==> src/rtl/uart_tx_param.sv <==
// Parametrised UART transmitter: valid/ready byte input into a small FIFO, then a
// start/data/parity/stop frame engine that chains queued frames with no idle gap.
module uart_tx_param #(
    parameter int CLK_DIV    = 434,
    parameter int DATA_BITS  = 8,
    parameter int PARITY     = 0,
    parameter int STOP_BITS  = 1,
    parameter int FIFO_DEPTH = 16
) (
    input  logic                        clk,
    input  logic                        rst,
    input  logic [7:0]                  in_data,
    input  logic                        in_valid,
    output logic                        in_ready,
    input  logic                        tx_enable,
    output logic                        tx,
    output logic                        busy,
    output logic [$clog2(FIFO_DEPTH):0] fifo_count
);
    localparam int AW = $clog2(FIFO_DEPTH);
    localparam int CW = $clog2(CLK_DIV);
    localparam logic [AW:0]   FULL_COUNT = (AW + 1)'(FIFO_DEPTH);
    localparam logic [CW-1:0] BAUD_LAST  = CW'(CLK_DIV - 1);
    localparam logic [2:0]    DATA_LAST  = 3'(DATA_BITS - 1);
    localparam logic [2:0]    STOP_LAST  = 3'(STOP_BITS - 1);

    typedef enum logic [2:0] {IDLE, START, DATA, PAR, STOP} state_e;

    logic [DATA_BITS-1:0] mem_q [FIFO_DEPTH];
    logic [AW-1:0]        wr_ptr_q, rd_ptr_q;
    logic [AW:0]          count_q, count_d;
    logic                 push, pop, fifo_empty;
    logic [DATA_BITS-1:0] head;
    logic                 unused_in_bits;

    state_e               state_q;
    logic [CW-1:0]        baud_q;
    logic [2:0]           bit_q;
    logic [DATA_BITS-1:0] shift_q;
    logic                 parity_q;
    logic                 baud_last, frame_done;

    assign unused_in_bits = ^in_data;
    assign fifo_empty     = (count_q == '0);
    assign in_ready       = (count_q != FULL_COUNT);
    assign fifo_count     = count_q;
    assign push           = in_valid && in_ready;
    assign head           = mem_q[rd_ptr_q];

    assign baud_last  = (baud_q == BAUD_LAST);
    assign frame_done = (state_q == STOP) && baud_last && (bit_q == STOP_LAST);
    // Loading from IDLE or straight out of the last stop cycle is what makes frames gapless.
    assign pop        = !fifo_empty && tx_enable && ((state_q == IDLE) || frame_done);

    always_comb begin
        count_d = count_q;
        if (push && !pop) begin
            count_d = count_q + 1'b1;
        end else if (pop && !push) begin
            count_d = count_q - 1'b1;
        end
    end

    always_ff @(posedge clk) begin
        if (rst) begin
            wr_ptr_q <= '0;
            rd_ptr_q <= '0;
            count_q  <= '0;
        end else begin
            if (push) begin
                wr_ptr_q <= wr_ptr_q + 1'b1;
            end
            if (pop) begin
                rd_ptr_q <= rd_ptr_q + 1'b1;
            end
            count_q <= count_d;
        end
    end

    always_ff @(posedge clk) begin
        if (push) begin
            mem_q[wr_ptr_q] <= in_data[DATA_BITS-1:0];
        end
    end

    always_ff @(posedge clk) begin
        if (rst) begin
            state_q  <= IDLE;
            baud_q   <= '0;
            bit_q    <= '0;
            shift_q  <= '0;
            parity_q <= 1'b0;
            tx       <= 1'b1;
            busy     <= 1'b0;
        end else if (pop) begin
            state_q  <= START;
            baud_q   <= '0;
            bit_q    <= '0;
            shift_q  <= head;
            parity_q <= (^head) ^ (PARITY == 1);
            tx       <= 1'b0;
            busy     <= 1'b1;
        end else if (state_q != IDLE) begin
            if (!baud_last) begin
                baud_q <= baud_q + 1'b1;
            end else begin
                baud_q <= '0;
                case (state_q)
                    START: begin
                        state_q <= DATA;
                        bit_q   <= '0;
                        tx      <= shift_q[0];
                    end
                    DATA: begin
                        if (bit_q == DATA_LAST) begin
                            bit_q <= '0;
                            if (PARITY != 0) begin
                                state_q <= PAR;
                                tx      <= parity_q;
                            end else begin
                                state_q <= STOP;
                                tx      <= 1'b1;
                            end
                        end else begin
                            bit_q   <= bit_q + 1'b1;
                            shift_q <= shift_q >> 1;
                            tx      <= shift_q[1];
                        end
                    end
                    PAR: begin
                        state_q <= STOP;
                        tx      <= 1'b1;
                    end
                    STOP: begin
                        if (bit_q == STOP_LAST) begin
                            state_q <= IDLE;
                            busy    <= 1'b0;
                        end else begin
                            bit_q <= bit_q + 1'b1;
                        end
                    end
                    default: begin
                        state_q <= IDLE;
                        busy    <= 1'b0;
                        tx      <= 1'b1;
                    end
                endcase
            end
        end
    end
endmodule

==> config.mk <==
export PLATFORM = ihp-sg13g2
export DESIGN_NAME = uart_tx_param
export DESIGN_NICKNAME = d
export VERILOG_FILES = /design/src/rtl/uart_tx_param.sv
export SDC_FILE = /design/constraint.sdc
export NUM_CORES = 1
export LEC_CHECK = 0
export BUFFER_PORTS_ARGS = -buffer_cell sg13g2_buf_1
export CAP_MARGIN = 20
export CORE_AREA = 20 20 179 182
export CTS_CLUSTER_SIZE = 6
export DETAILED_ROUTE_END_ITERATION = 12
export DIE_AREA = 0 0 199 202
export PLACE_DENSITY = 0.81
export SLEW_MARGIN = 20
export SYNTH_ARGS = -nofsm -noshare
export SYNTH_HDL_FRONTEND = slang
export SYNTH_SLANG_ARGS = --single-unit
==> constraint.sdc <==
create_clock -name clk -period 1.6 [get_ports clk]
set_clock_uncertainty 0.15 [all_clocks]
set_input_delay 0.32 -clock clk [delete_from_list [all_inputs] [get_ports clk]]
set_output_delay 0.32 -clock clk [all_outputs]
set_load 0.01 [all_outputs]
==> results by group, run 1 <==
Status
  • Outcome: finished with violations
  • Violated checks: fanout limit

Synthesis
  • XOR/XNOR Fraction of Synth Area: 1.242%
  • Yosys reg bits: 170
  • Seq/Total Area, Yosys: 54.83%
  • Largest cells by area after synthesis: dfrbpq_1 55%, mux2_1 17%, mux4_1 9.8%
  • Yosys warns: 1
  • Yosys cell types: 35
  • Largest family of logic cells by synthesized area: multiplexers
  • Synthesized instance count: 644
  • Synthesized area per cell: 23.59 um2
  • Mux contribution to synthesized area: 27.22%
  • Synth Cell Area: roughly 15,000 um2
  • Post-synthesis simple-gate area fraction: 8.720%
  • Compound-Gate Fraction of Synth Area: 2.949%
  • Main synth FF type: dfrbpq_1
  • Largest area contributor in the netlist: dfrbpq_1
  • Area share of the leading cell type in the synthesized netlist: 54.83%

Routing
  • Pre-antenna DRT Iters: 4
  • Final antenna-violating net count: 0
  • Initial DRC count: 323
  • Vias: 5,558
  • WL final: 26,830 um
  • Wire length per cell: 29.36 um
  • DR vias/cell: 6.081
  • DRC Markers: 0

Timing
  • Max-fanout violation count: 1
  • Final period util: 96.91%
  • Least-Margin Pin Slew: ~0.38 ns
  • Post-layout min period: 1.551 ns
  • Number of max-slew violations in the final report: 0
  • Endpoints failing hold: 0
  • F_max: between 600 and 700 MHz
  • Slew margin rel.: a little over four fifths
  • Setup violators final: 0
  • Final worst setup slack: 0.04946 ns

Power and ir drop
  • Clock power share: 35.2%
  • Leakage: 556.6 nW
  • Sw Share: between 15 and 20%
  • Internal: 0.01025 W
  • Power Dens Cells: approximately 680 nW/um2
  • Final Power: 0.01248 W
  • Max VDD drop: around 6500 uV
  • Flop pwr share: 52.4%
  • Logic gate share of total power: 12.4%
  • NetSw: 0.002235 W

Floorplan
  • Number of top-level pins: 20
  • Std-Cell Rows: 42
  • Die area: ~40,000 um2
  • Die height: a little over 200 um
  • Tap cells: 0
  • Core area: 25,150 um2
  • Die X: around 200 um
  • Initial Util: 60.40%

Worst hold path
  • Min-delay worst type: in -> reg

Layout
  • Nets@finish: between 900 and 1k
  • Most common cell after layout, fill and taps aside: tiehi
  • # diodes: 0
  • Share of cells above drive strength 1: a little over a tenth
  • Area Overhead vs Synth: 21.01%
  • Commonest cells after routing, fill and taps aside: 170 x tiehi, 167 x dfrbpq_1, 146 x mux2_1, 75 x buf_1, 40 x buf_8
  • Final Instance Area: 18,380 um2
  • Post-route insts no fill: around 900

Placed design
  • Setup WS pre-CTS: -0.03287 ns
  • Placed instance area: 16,650 um2
  • Gpl congestion: roughly 0.48
  • Post-DP HPWL: around 19,000 um
  • # port buffers: 19
  • Post-Place Cells: 840

Global routing
  • GR Overflow Total: 0
  • Largest net degree at the start of global routing: 17
  • Vias in the first global route: 5,650
  • GRT Total Usage: 8.949%
  • Global-route wire length before repair: approximately 41,000 um
  • Initial antenna violation count: 0

Clock tree
  • Worst skew pair latency: 0.38 ns
  • CTS tree: built
  • Clk Tree Root Cell: buf_8
  • Max Root-Sink Buffers: 3
  • CTS sink count: 170
  • CTS H-tree depth: 5
  • Worst-path clk slew: 0.03 ns
  • Total CTS buffers: 49

Worst setup path
  • Crit end category: register
  • Worst setup path category: reg -> reg
  • Worst EP arrival: between 1.5 and 2 ns
  • Required @ worst endpoint: 1.70 ns
  • Startpoint types: register
  • Worst Path Max Fanout: 8

Job
  • Max-Cap Viols: 0
synth_stat cells (4+ instances only):
master,number
dfrbpq_1,170
buf_4,8
or2_1,4
nand4_1,11
nand3_1,14
a22oi_1,4
nand2b_1,9
a221oi_1,6
inv_1,16
mux2_1,146
nor2_1,33
a21oi_1,12
nand3b_1,4
xnor2_1,5
xor2_1,8
nor2b_1,10
buf_8,4
o21ai_1,20
mux4_1,39
buf_1,41
buf_2,18
nand2_1,28
nor3_1,11
nor4_1,4
and3_1,6
power by group through the flow:
stage | Clock, W | Sequential (W) | Combinational, W
2_1_floorplan | 0 | 0.00650 | 0.00125
3_3_place_gp | 0 | 0.00657 | 0.00143
3_5_place_dp | 0 | 0.00659 | 0.00147
4_1_cts | 0.00442 | 0.00654 | 0.00148
5_1_grt | 0.00461 | 0.00657 | 0.00165
6_report | 0.00440 | 0.00654 | 0.00154
critical path: stages (launching register included):
cell      delay, ns
dfrbpq_1       0.38
buf_4          0.27
mux4_1         0.28
mux4_1         0.23
nand4_1        0.07
o21ai_1        0.05
logic make-up (layout without fill, tap and decap cells):
logic type      after synthesis  count (layout)
buf+inv                      87             188
xor+xnor                     13              13
other cells                   1             170
simple gates                144             144
flops                       170             170
mux                         185             185
compound gates               44              44
layer usage:
metal	wire, um	GRT usage, %
Metal2	15040	24.10
Metal3	10620	12.74
Metal4	1161	0.1523
Metal5	8	0
through the flow:
| step | TNS [ns] | utilization [%] | hold WS (ns) |
|---|---|---|---|
| finish | 0 | 73.10 | 0.04470 |
| global route | -0.3386 | 73.10 | 0.01668 |
| CTS | 0 | 72.44 | 0.0005012 |
| detailed placement | -0.2311 | 66.20 | 0.1500 |
| global placement | 0 | 66.20 | 0.1458 |
| floorplan | 0 | - | 0.1394 |
state kept, by name, indices dropped and copies added (netlist names), named ones only:
name	count
busy	1
baud_q	9
fifo_count	5
tx	1
rd_ptr_q	4
state_q	3
shift_q	8
wr_ptr_q	4
bit_q	3
mem_q	128
path summary, 6_finish.rpt:
kind                      end        from  depth (start not counted)  slack [ns]
setup / recovery   shift_q[1]    register                          5        0.05
hold / removal    mem_q[2][7]  in_data[7]                          2        0.04
setup reg to reg   shift_q[1]    register                          5        0.05
hold reg to reg    shift_q[7]  shift_q[7]                          2        0.16
area by class of cell:
class	count	area, um2
flip-flops and latches	170	8334
fillers	1008	6766
multi-input cells	386	6116
clock buffers	49	1504
tie cells	170	1234
repair buffers	113	1052
inverters	16	87.09
clock inverters	10	54.43
timing repair:
| action | CTS | global route |
|---|---|---|
| resized for setup | 0 | 15 |
| endpoints found under the hold margin | 0 | 1 |
| setup endpoints to repair | 31 | 62 |
| pin swaps | 1 | 13 |
| hold buffers | 0 | 1 |
| setup buffers | 1 | 13 |
No activity file was read; power rests on OpenSTA's default activity.
==> run 2: changes to the inputs <==
--- a/config.mk
+++ b/config.mk
@@ -7,11 +7,11 @@
 export LEC_CHECK = 0
 export BUFFER_PORTS_ARGS = -buffer_cell sg13g2_buf_1
 export CAP_MARGIN = 20
-export CORE_AREA = 20 20 179 182
+export CORE_AREA = 20 20 173 176
 export CTS_CLUSTER_SIZE = 6
 export DETAILED_ROUTE_END_ITERATION = 12
-export DIE_AREA = 0 0 199 202
-export PLACE_DENSITY = 0.81
+export DIE_AREA = 0 0 193 196
+export PLACE_DENSITY = 0.87
 export SLEW_MARGIN = 20
 export SYNTH_ARGS = -nofsm -noshare
 export SYNTH_HDL_FRONTEND = slang
==> constraint.sdc (replaced) <==
create_clock -name clk -period 1.8 [get_ports clk]
set_clock_uncertainty 0.15 [all_clocks]
set_input_delay 0.36 -clock clk [delete_from_list [all_inputs] [get_ports clk]]
set_output_delay 0.36 -clock clk [all_outputs]
set_load 0.01 [all_outputs]
==> run 2 against run 1 <==
Compared with the run above:
- sequential share of layout area increased by 0.82 points
- utilization increased by 5.1 points
- highest routed layer unchanged
- combinational power decreased by 14%
- first-iteration DRC count increased by 23%
- the run still ends with fanout limit unresolved
- register-to-register slack improved by 0.08 ns
- largest cell class unchanged
- global-route usage increased by 0.64 points
==> results by group, run 2 (synthesis gave the netlist of run 1 again) <==
Timing
  • Number of max-slew violations in the final report: 0 (unchanged)
  • RSZ-0062 raised after global routing: false
  • Setup violators final: 0 (unchanged)
  • Post-layout min period: 1.670 ns (was 1.551 ns)
  • F_max: 598.7 MHz (was 644.9 MHz)
  • Slew margin rel.: 85.91% (was 84.65%)
  • Least-Margin Pin Slew: 0.3532 ns (was 0.3848 ns)
  • Final worst setup slack: 0.1297 ns (was 0.04946 ns)
  • Min Hold Slack: 0.05044 ns (was 0.04470 ns)
  • Endpoints failing hold: 0 (unchanged)
  • Final period util: 92.79% (was 96.91%)
  • Max-fanout violation count: 1 (unchanged)
  • TNS Setup: 0 ns (unchanged)

Layout
  • # diodes: 0 (unchanged)
  • Commonest cells after routing, fill and taps aside: 170 x dfrbpq_1, 170 x tiehi, 146 x mux2_1, 72 x buf_1, 39 x mux4_1 (was 170 x tiehi, 167 x dfrbpq_1, 146 x mux2_1, 75 x buf_1, 40 x buf_8)
  • Post-Route Utilization: 78.18% (was 73.10%)
  • Max FFs per register: 128 (unchanged)
  • Largest Register: mem_q (unchanged)
  • Area Overhead vs Synth: 18.78% (was 21.01%)
  • Nets@finish: 898 (was 918)
  • Post-route insts no fill: 894 (was 914)
  • Share of cells above drive strength 1: 8.389% (was 10.61%)
  • Filler cells: 815 (was 1,008)
  • Top Registers: mem_q x128, baud_q x9, shift_q x8 (unchanged)

Global routing
  • Global-route wire length before repair: 41,080 um (was 40,950 um)
  • Initial antenna violation count: 0 (unchanged)
  • Largest net degree at the start of global routing: 17 (unchanged)
  • Vias in the first global route: 5,825 (was 5,650)
  • GR Overflow Total: 0 (unchanged)
  • GRT Total Usage: 9.585% (was 8.949%)

Worst setup path
  • Worst setup path category: reg -> reg (unchanged)
  • Startpoint types: register (unchanged)
  • Crit end category: register (unchanged)
  • Delay-heaviest family, CP: simple AND/OR/NAND/NOR gates (was multiplexers)
  • Worst Path Max Fanout: 6 (was 8)
  • Worst path max stage delay: 0.30 ns (was 0.38 ns)
  • Required @ worst endpoint: 1.88 ns (was 1.70 ns)
  • Worst EP arrival: 1.75 ns (was 1.65 ns)
  • Buf+Inv Stages, Crit Path: 1 (unchanged)
  • Critical path, cell by cell: nand2b_1 > or4_1 > o21ai_1 > buf_1 > nand3_1 > a21oi_1 (was buf_4 > mux4_1 > mux4_1 > nand4_1 > o21ai_1)
  • CP max-delay cell: o21ai_1 (was dfrbpq_1)

Worst hold path
  • Min-delay worst type: in -> reg (unchanged)

Routing
  • Initial DRC count: 397 (was 323)
  • WL final: 26,630 um (was 26,830 um)
  • Pre-antenna DRT Iters: 4 (unchanged)
  • Final antenna-violating net count: 0 (unchanged)
  • Wire length per cell: 29.78 um (was 29.36 um)
  • DR vias/cell: 6.345 (was 6.081)
  • Vias: 5,672 (was 5,558)
  • DRC Markers: 0 (unchanged)

Power and ir drop
  • Leakage: 452.4 nW (was 556.6 nW)
  • Max VDD drop: 6686 uV (was 6536 uV)
  • Power Dens Cells: 610.9 nW/um2 (was 679.0 nW/um2)

Floorplan
  • Die X: 193 um (was 199 um)
  • Std-Cell Rows: 40 (was 42)
  • Die area: 37,830 um2 (was 40,200 um2)
  • Tap cells: 0 (unchanged)
  • Initial Util: 65.82% (was 60.40%)
  • Core area: 23,080 um2 (was 25,150 um2)
  • Die height: 196 um (was 202 um)
  • Number of top-level pins: 20 (unchanged)

Status
  • Violated checks: fanout limit (unchanged)
  • Outcome: finished with violations (unchanged)

Placed design
  • # port buffers: 19 (unchanged)
  • Post-Place Cells: 833 (was 840)
  • Post-DP HPWL: 18,410 um (was 18,880 um)
  • Setup WS pre-CTS: 0.09276 ns (was -0.03287 ns)
  • Gpl congestion: 0.4654 (was 0.4763)

Clock tree
  • Total CTS buffers: 49 (unchanged)
  • Max Root-Sink Buffers: 3 (unchanged)
  • Clk Tree Root Cell: buf_8 (unchanged)
  • Worst-path clk slew: 0.03 ns (about the same)
  • Worst skew pair latency: 0.37 ns (was 0.38 ns)
  • CTS tree: built (unchanged)
  • CTS Hold Bufs: 0 (unchanged)
  • CTS H-tree depth: 5 (unchanged)
  • CTS sink count: 170 (unchanged)

Job
  • Max-Cap Viols: 0 (unchanged)
==> run 2: changes by cell type in the layout (fill, tap and decap cells not counted), moves of 2 or more <==
| cell | delta |
|---|---|
| buf_1 | -3 |
| buf_2 | -2 |
| buf_4 | -8 |
| dfrbpq_2 | -3 |
| dfrbpq_1 | +3 |
| buf_8 | -6 |
==> run 2: worst paths after layout <==
path / to / slack (ns) / start / cells past startpoint
max: register / 0.13 / baud_q[1] / 6
min: mem_q[0][4] / 0.05 / in_data[4] / 2
max reg2reg: register / 0.13 / baud_q[1] / 6
min reg2reg: busy / 0.16 / busy / 2
==> run 2: area by class of cell <==
| class | count | area, um2 | area share (%) |
|---|---|---|---|
| multi-input cells | 386 | 6096 | 33.79 |
| tie cells | 170 | 1234 | 6.838 |
| flip-flops and latches | 170 | 8328 | 46.16 |
| inverters | 16 | 87.09 | 0.4827 |
| clock inverters | 10 | 54.43 | 0.3017 |
| clock buffers | 49 | 1504 | 8.337 |
| repair buffers | 93 | 738.5 | 4.093 |
==> run 2: per-stage QoR <==
step | cell area, um2 | total power, W
after CTS | 18030 | 0.01103
after global placement | 16470 | 0.007095
after global routing | 18040 | 0.01134
after detailed placement | 16470 | 0.007140
final | 18040 | 0.01102
after floorplan | 16420 | 0.006889
==> run 2: timing repair <==
item	4_1_cts	5_1_grt
endpoints found under the setup margin	0	13
setup buffers	0	2
resized for setup	0	0
==> run 2: worst reg2reg max path, stage delays in order (launching register included) <==
cell and delay, ns:
dfrbpq_1 0.21, nand2b_1 0.15, or4_1 0.25, o21ai_1 0.30
buf_1 0.21, nand3_1 0.13, a21oi_1 0.13
==> run 2: layer usage <==
layer / wire, um / vias up / share of wire (%) / GRT usage [%]
Metal2: 15070 / 2673 / 57 / 25.77
Metal1: - / 2812 / - / -
Metal3: 10550 / 185 / 40 / 13.57
Metal4: 1005 / 2 / 3.8 / 0.2554
Metal5: 2 / - / 0.0075 / 0
==> run 2: report_power, final <==
group	total, W	internal (W)	switching [W]
Sequential	0.00581	0.00564	0.000173
Combinational	0.00132	0.000773	0.000546
Clock	0.00389	0.00265	0.00124
Total	0.0110	0.00907	0.00196
==> run 3: changes to the inputs <==
--- a/config.mk
+++ b/config.mk
@@ -7,11 +7,11 @@
 export LEC_CHECK = 0
 export BUFFER_PORTS_ARGS = -buffer_cell sg13g2_buf_1
 export CAP_MARGIN = 20
-export CORE_AREA = 20 20 173 176
+export CORE_AREA = 20 20 188 191
 export CTS_CLUSTER_SIZE = 6
 export DETAILED_ROUTE_END_ITERATION = 12
-export DIE_AREA = 0 0 193 196
-export PLACE_DENSITY = 0.87
+export DIE_AREA = 0 0 208 211
+export PLACE_DENSITY = 0.76
 export SLEW_MARGIN = 20
 export SYNTH_ARGS = -nofsm -noshare
 export SYNTH_HDL_FRONTEND = slang
==> constraint.sdc (replaced) <==
create_clock -name clk -period 1.5 [get_ports clk]
set_clock_uncertainty 0.15 [all_clocks]
set_input_delay 0.3 -clock clk [delete_from_list [all_inputs] [get_ports clk]]
set_output_delay 0.3 -clock clk [all_outputs]
set_load 0.01 [all_outputs]
==> run 3 against run 2 <==
Compared with the run above:
- the run still ends with fanout limit unresolved
- flip-flop and latch count unchanged
- utilization shrank 11 points
- setup slack worse by 0.10 ns
- final cell count rose by 3.5%
- register-to-register slack got worse by 0.10 ns
- routed wire length up 2.3%
- clock-buffer cell count unchanged
- hold slack lost 0.032 ns
- sequential share of layout area is 1.7 points lower
- sequential power grew 20%
- first-iteration DRC count is 21% lower
- largest cell class unchanged
==> results by group, run 3 (synthesis gave the netlist of run 1 again) <==
Placed design
  • Post-DP HPWL: 19,610 um (was 18,410 um)
  • # port buffers: 19 (unchanged)
  • Setup WS pre-CTS: -0.1512 ns (was 0.09276 ns)
  • Gpl congestion: 0.4635 (was 0.4654)

Clock tree
  • Worst skew pair latency: 0.37 ns (about the same)
  • Worst-path clk slew: 0.03 ns (about the same)
  • Max Root-Sink Buffers: 3 (unchanged)
  • Clk Tree Root Cell: buf_8 (unchanged)
  • CTS tree: built (unchanged)
  • CTS sink count: 170 (unchanged)
  • CTS H-tree depth: 5 (unchanged)
  • Total CTS buffers: 49 (unchanged)

Power and ir drop
  • Max VDD drop: 9146 uV (was 6686 uV)
  • Power Dens Cells: 712.2 nW/um2 (was 610.9 nW/um2)
  • Internal: 0.01096 W (was 0.009066 W)
  • Final Power: 0.01334 W (was 0.01102 W)
  • Leakage: 710.3 nW (was 452.4 nW)
  • Flop pwr share: 52.1% (was 52.8%)
  • NetSw: 0.002381 W (was 0.001955 W)
  • Clock power share: 35.0% (was 35.3%)
  • Sw Share: 17.84% (was 17.74%)
  • Logic gate share of total power: 12.9% (was 12.0%)

Routing
  • DRC Markers: 0 (unchanged)
  • WL Metal3: 11,050 um (was 10,550 um)
  • Vias: 5,596 (was 5,672)
  • DRT Metal2 WL: 15,140 um (was 15,070 um)
  • DR vias/cell: 6.050 (was 6.345)
  • Wire length per cell: 29.45 um (was 29.78 um)
  • Metal4 WL: 1051 um (was 1005 um)
  • WL final: 27,240 um (was 26,630 um)
  • Initial DRC count: 312 (was 397)
  • Pre-antenna DRT Iters: 4 (unchanged)
  • Final antenna-violating net count: 0 (unchanged)

Timing
  • RSZ-0062 raised after global routing: true (was false)
  • Setup violators final: 0 (unchanged)
  • Final worst setup slack: 0.02733 ns (was 0.1297 ns)
  • Post-layout min period: 1.473 ns (was 1.670 ns)
  • Final period util: 98.18% (was 92.79%)
  • Endpoints failing hold: 0 (unchanged)
  • Number of max-slew violations in the final report: 0 (unchanged)
  • Max-fanout violation count: 1 (unchanged)
  • Least-Margin Pin Slew: 0.3721 ns (was 0.3532 ns)
  • Slew margin rel.: 85.16% (was 85.91%)
  • F_max: 679.0 MHz (was 598.7 MHz)

Worst setup path
  • Worst setup path category: reg -> reg (unchanged)
  • Critical path, cell by cell: nand3b_1 > or4_1 > o21ai_1 > buf_2 > buf_1 > nand2_2 > a221oi_1 (was nand2b_1 > or4_1 > o21ai_1 > buf_1 > nand3_1 > a21oi_1)
  • CP max-delay cell: or4_1 (was o21ai_1)
  • Delay-heaviest family, CP: simple AND/OR/NAND/NOR gates (unchanged)
  • Crit end category: register (unchanged)
  • Worst path max stage delay: 0.28 ns (was 0.30 ns)
  • Worst Path Max Fanout: 6 (unchanged)
  • Startpoint types: register (unchanged)
  • Worst EP arrival: 1.54 ns (was 1.75 ns)
  • Buf+Inv Stages, Crit Path: 2 (was 1)
  • Required @ worst endpoint: 1.57 ns (was 1.88 ns)

Floorplan
  • Die area: 43,890 um2 (was 37,830 um2)
  • Initial Util: 54.52% (was 65.82%)
  • Core area: 27,860 um2 (was 23,080 um2)
  • Die height: 211 um (was 196 um)
  • Tap cells: 0 (unchanged)
  • Die X: 208 um (was 193 um)
  • Std-Cell Rows: 44 (was 40)
  • Number of top-level pins: 20 (unchanged)

Global routing
  • Initial antenna violation count: 0 (unchanged)
  • Global-route wire length before repair: 42,160 um (was 41,080 um)
  • GR Overflow Total: 0 (unchanged)
  • Largest net degree at the start of global routing: 17 (unchanged)
  • GRT Total Usage: 8.434% (was 9.585%)
  • Vias in the first global route: 5,938 (was 5,825)

Status
  • Outcome: finished with violations (unchanged)
  • Violated checks: fanout limit (unchanged)

Layout
  • Commonest cells after routing, fill and taps aside: 170 x tiehi, 166 x dfrbpq_1, 146 x mux2_1, 76 x buf_1, 55 x buf_8 (was 170 x dfrbpq_1, 170 x tiehi, 146 x mux2_1, 72 x buf_1, 39 x mux4_1)
  • Nets@finish: 929 (was 898)
  • Filler cells: 1,209 (was 815)
  • Post-Route Utilization: 67.25% (was 78.18%)
  • Top Registers: mem_q x128, baud_q x9, shift_q x8 (unchanged)
  • Largest Register: mem_q (unchanged)
  • Share of cells above drive strength 1: 12.97% (was 8.389%)
  • # diodes: 0 (unchanged)
  • Area Overhead vs Synth: 23.35% (was 18.78%)
  • Max FFs per register: 128 (unchanged)
  • Most common cell after layout, fill and taps aside: tiehi

Worst hold path
  • Min-delay worst type: in -> reg (unchanged)

Job
  • Max-Cap Viols: 0 (unchanged)
## run 3: cell types whose count changed in the layout (fill, tap and decap cells not counted), sizes merged
cell,change
buf,+30
dlygate4sd3,+1
## run 3: layout make-up
| type | count | area [um2] | area share (%) |
|---|---|---|---|
| clock inverters | 10 | 54.43 | 0.2905 |
| repair buffers | 124 | 1357 | 7.243 |
| flip-flops and latches | 170 | 8335 | 44.49 |
| multi-input cells | 386 | 6165 | 32.90 |
| clock buffers | 49 | 1504 | 8.028 |
| tie cells | 170 | 1234 | 6.585 |
| inverters | 16 | 87.09 | 0.4648 |
## run 3: path summary, 6_finish.rpt
kind	from	end	slack (ns)	cells past startpoint
max	baud_q[6]	shift_q[7]	0.03	7
max reg2reg	baud_q[6]	shift_q[7]	0.03	7
min	in_data[4]	mem_q[4][4]	0.02	2
min reg2reg	mem_q[5][7]	mem_q[5][7]	0.16	1
## run 3: metrics by stage
| stage | hold slack, ns | TNS [ns] | instances | instance area (um2) |
|---|---|---|---|---|
| after floorplan | 0.1394 | 0 | 813 | 16420 |
| after global placement | 0.1443 | -2.398 | 853 | 16790 |
| after detailed placement | 0.1593 | -6.795 | 853 | 16790 |
| after CTS | 0.007595 | 0 | 916 | 18430 |
| after global routing | 0.01062 | -1.290 | 925 | 18740 |
| final | 0.01801 | 0 | 925 | 18740 |
## run 3: power groups by stage
stage	Clock, W	Sequential [W]	Combinational [W]
floorplan	0	0.00693	0.00133
detailed placement	0	0.00701	0.00162
global placement	0	0.00698	0.00158
finish	0.00467	0.00696	0.00172
CTS	0.00470	0.00696	0.00165
global route	0.00491	0.00699	0.00183
## run 3: layer usage
layer	share of wire, %	GRT usage, %
Metal5	0	0
Metal4	3.9	0.4689
Metal3	41	12.45
Metal2	56	21.78
## run 3: timing repair
| item | CTS | global route |
|---|---|---|
| resized for setup | 6 | 47 |
| pin swaps | 3 | 18 |
| endpoints found under the setup margin | 89 | 103 |
| hold buffers | 1 | 0 |
| hold endpoints to repair | 1 | 0 |
| setup buffers | 3 | 10 |
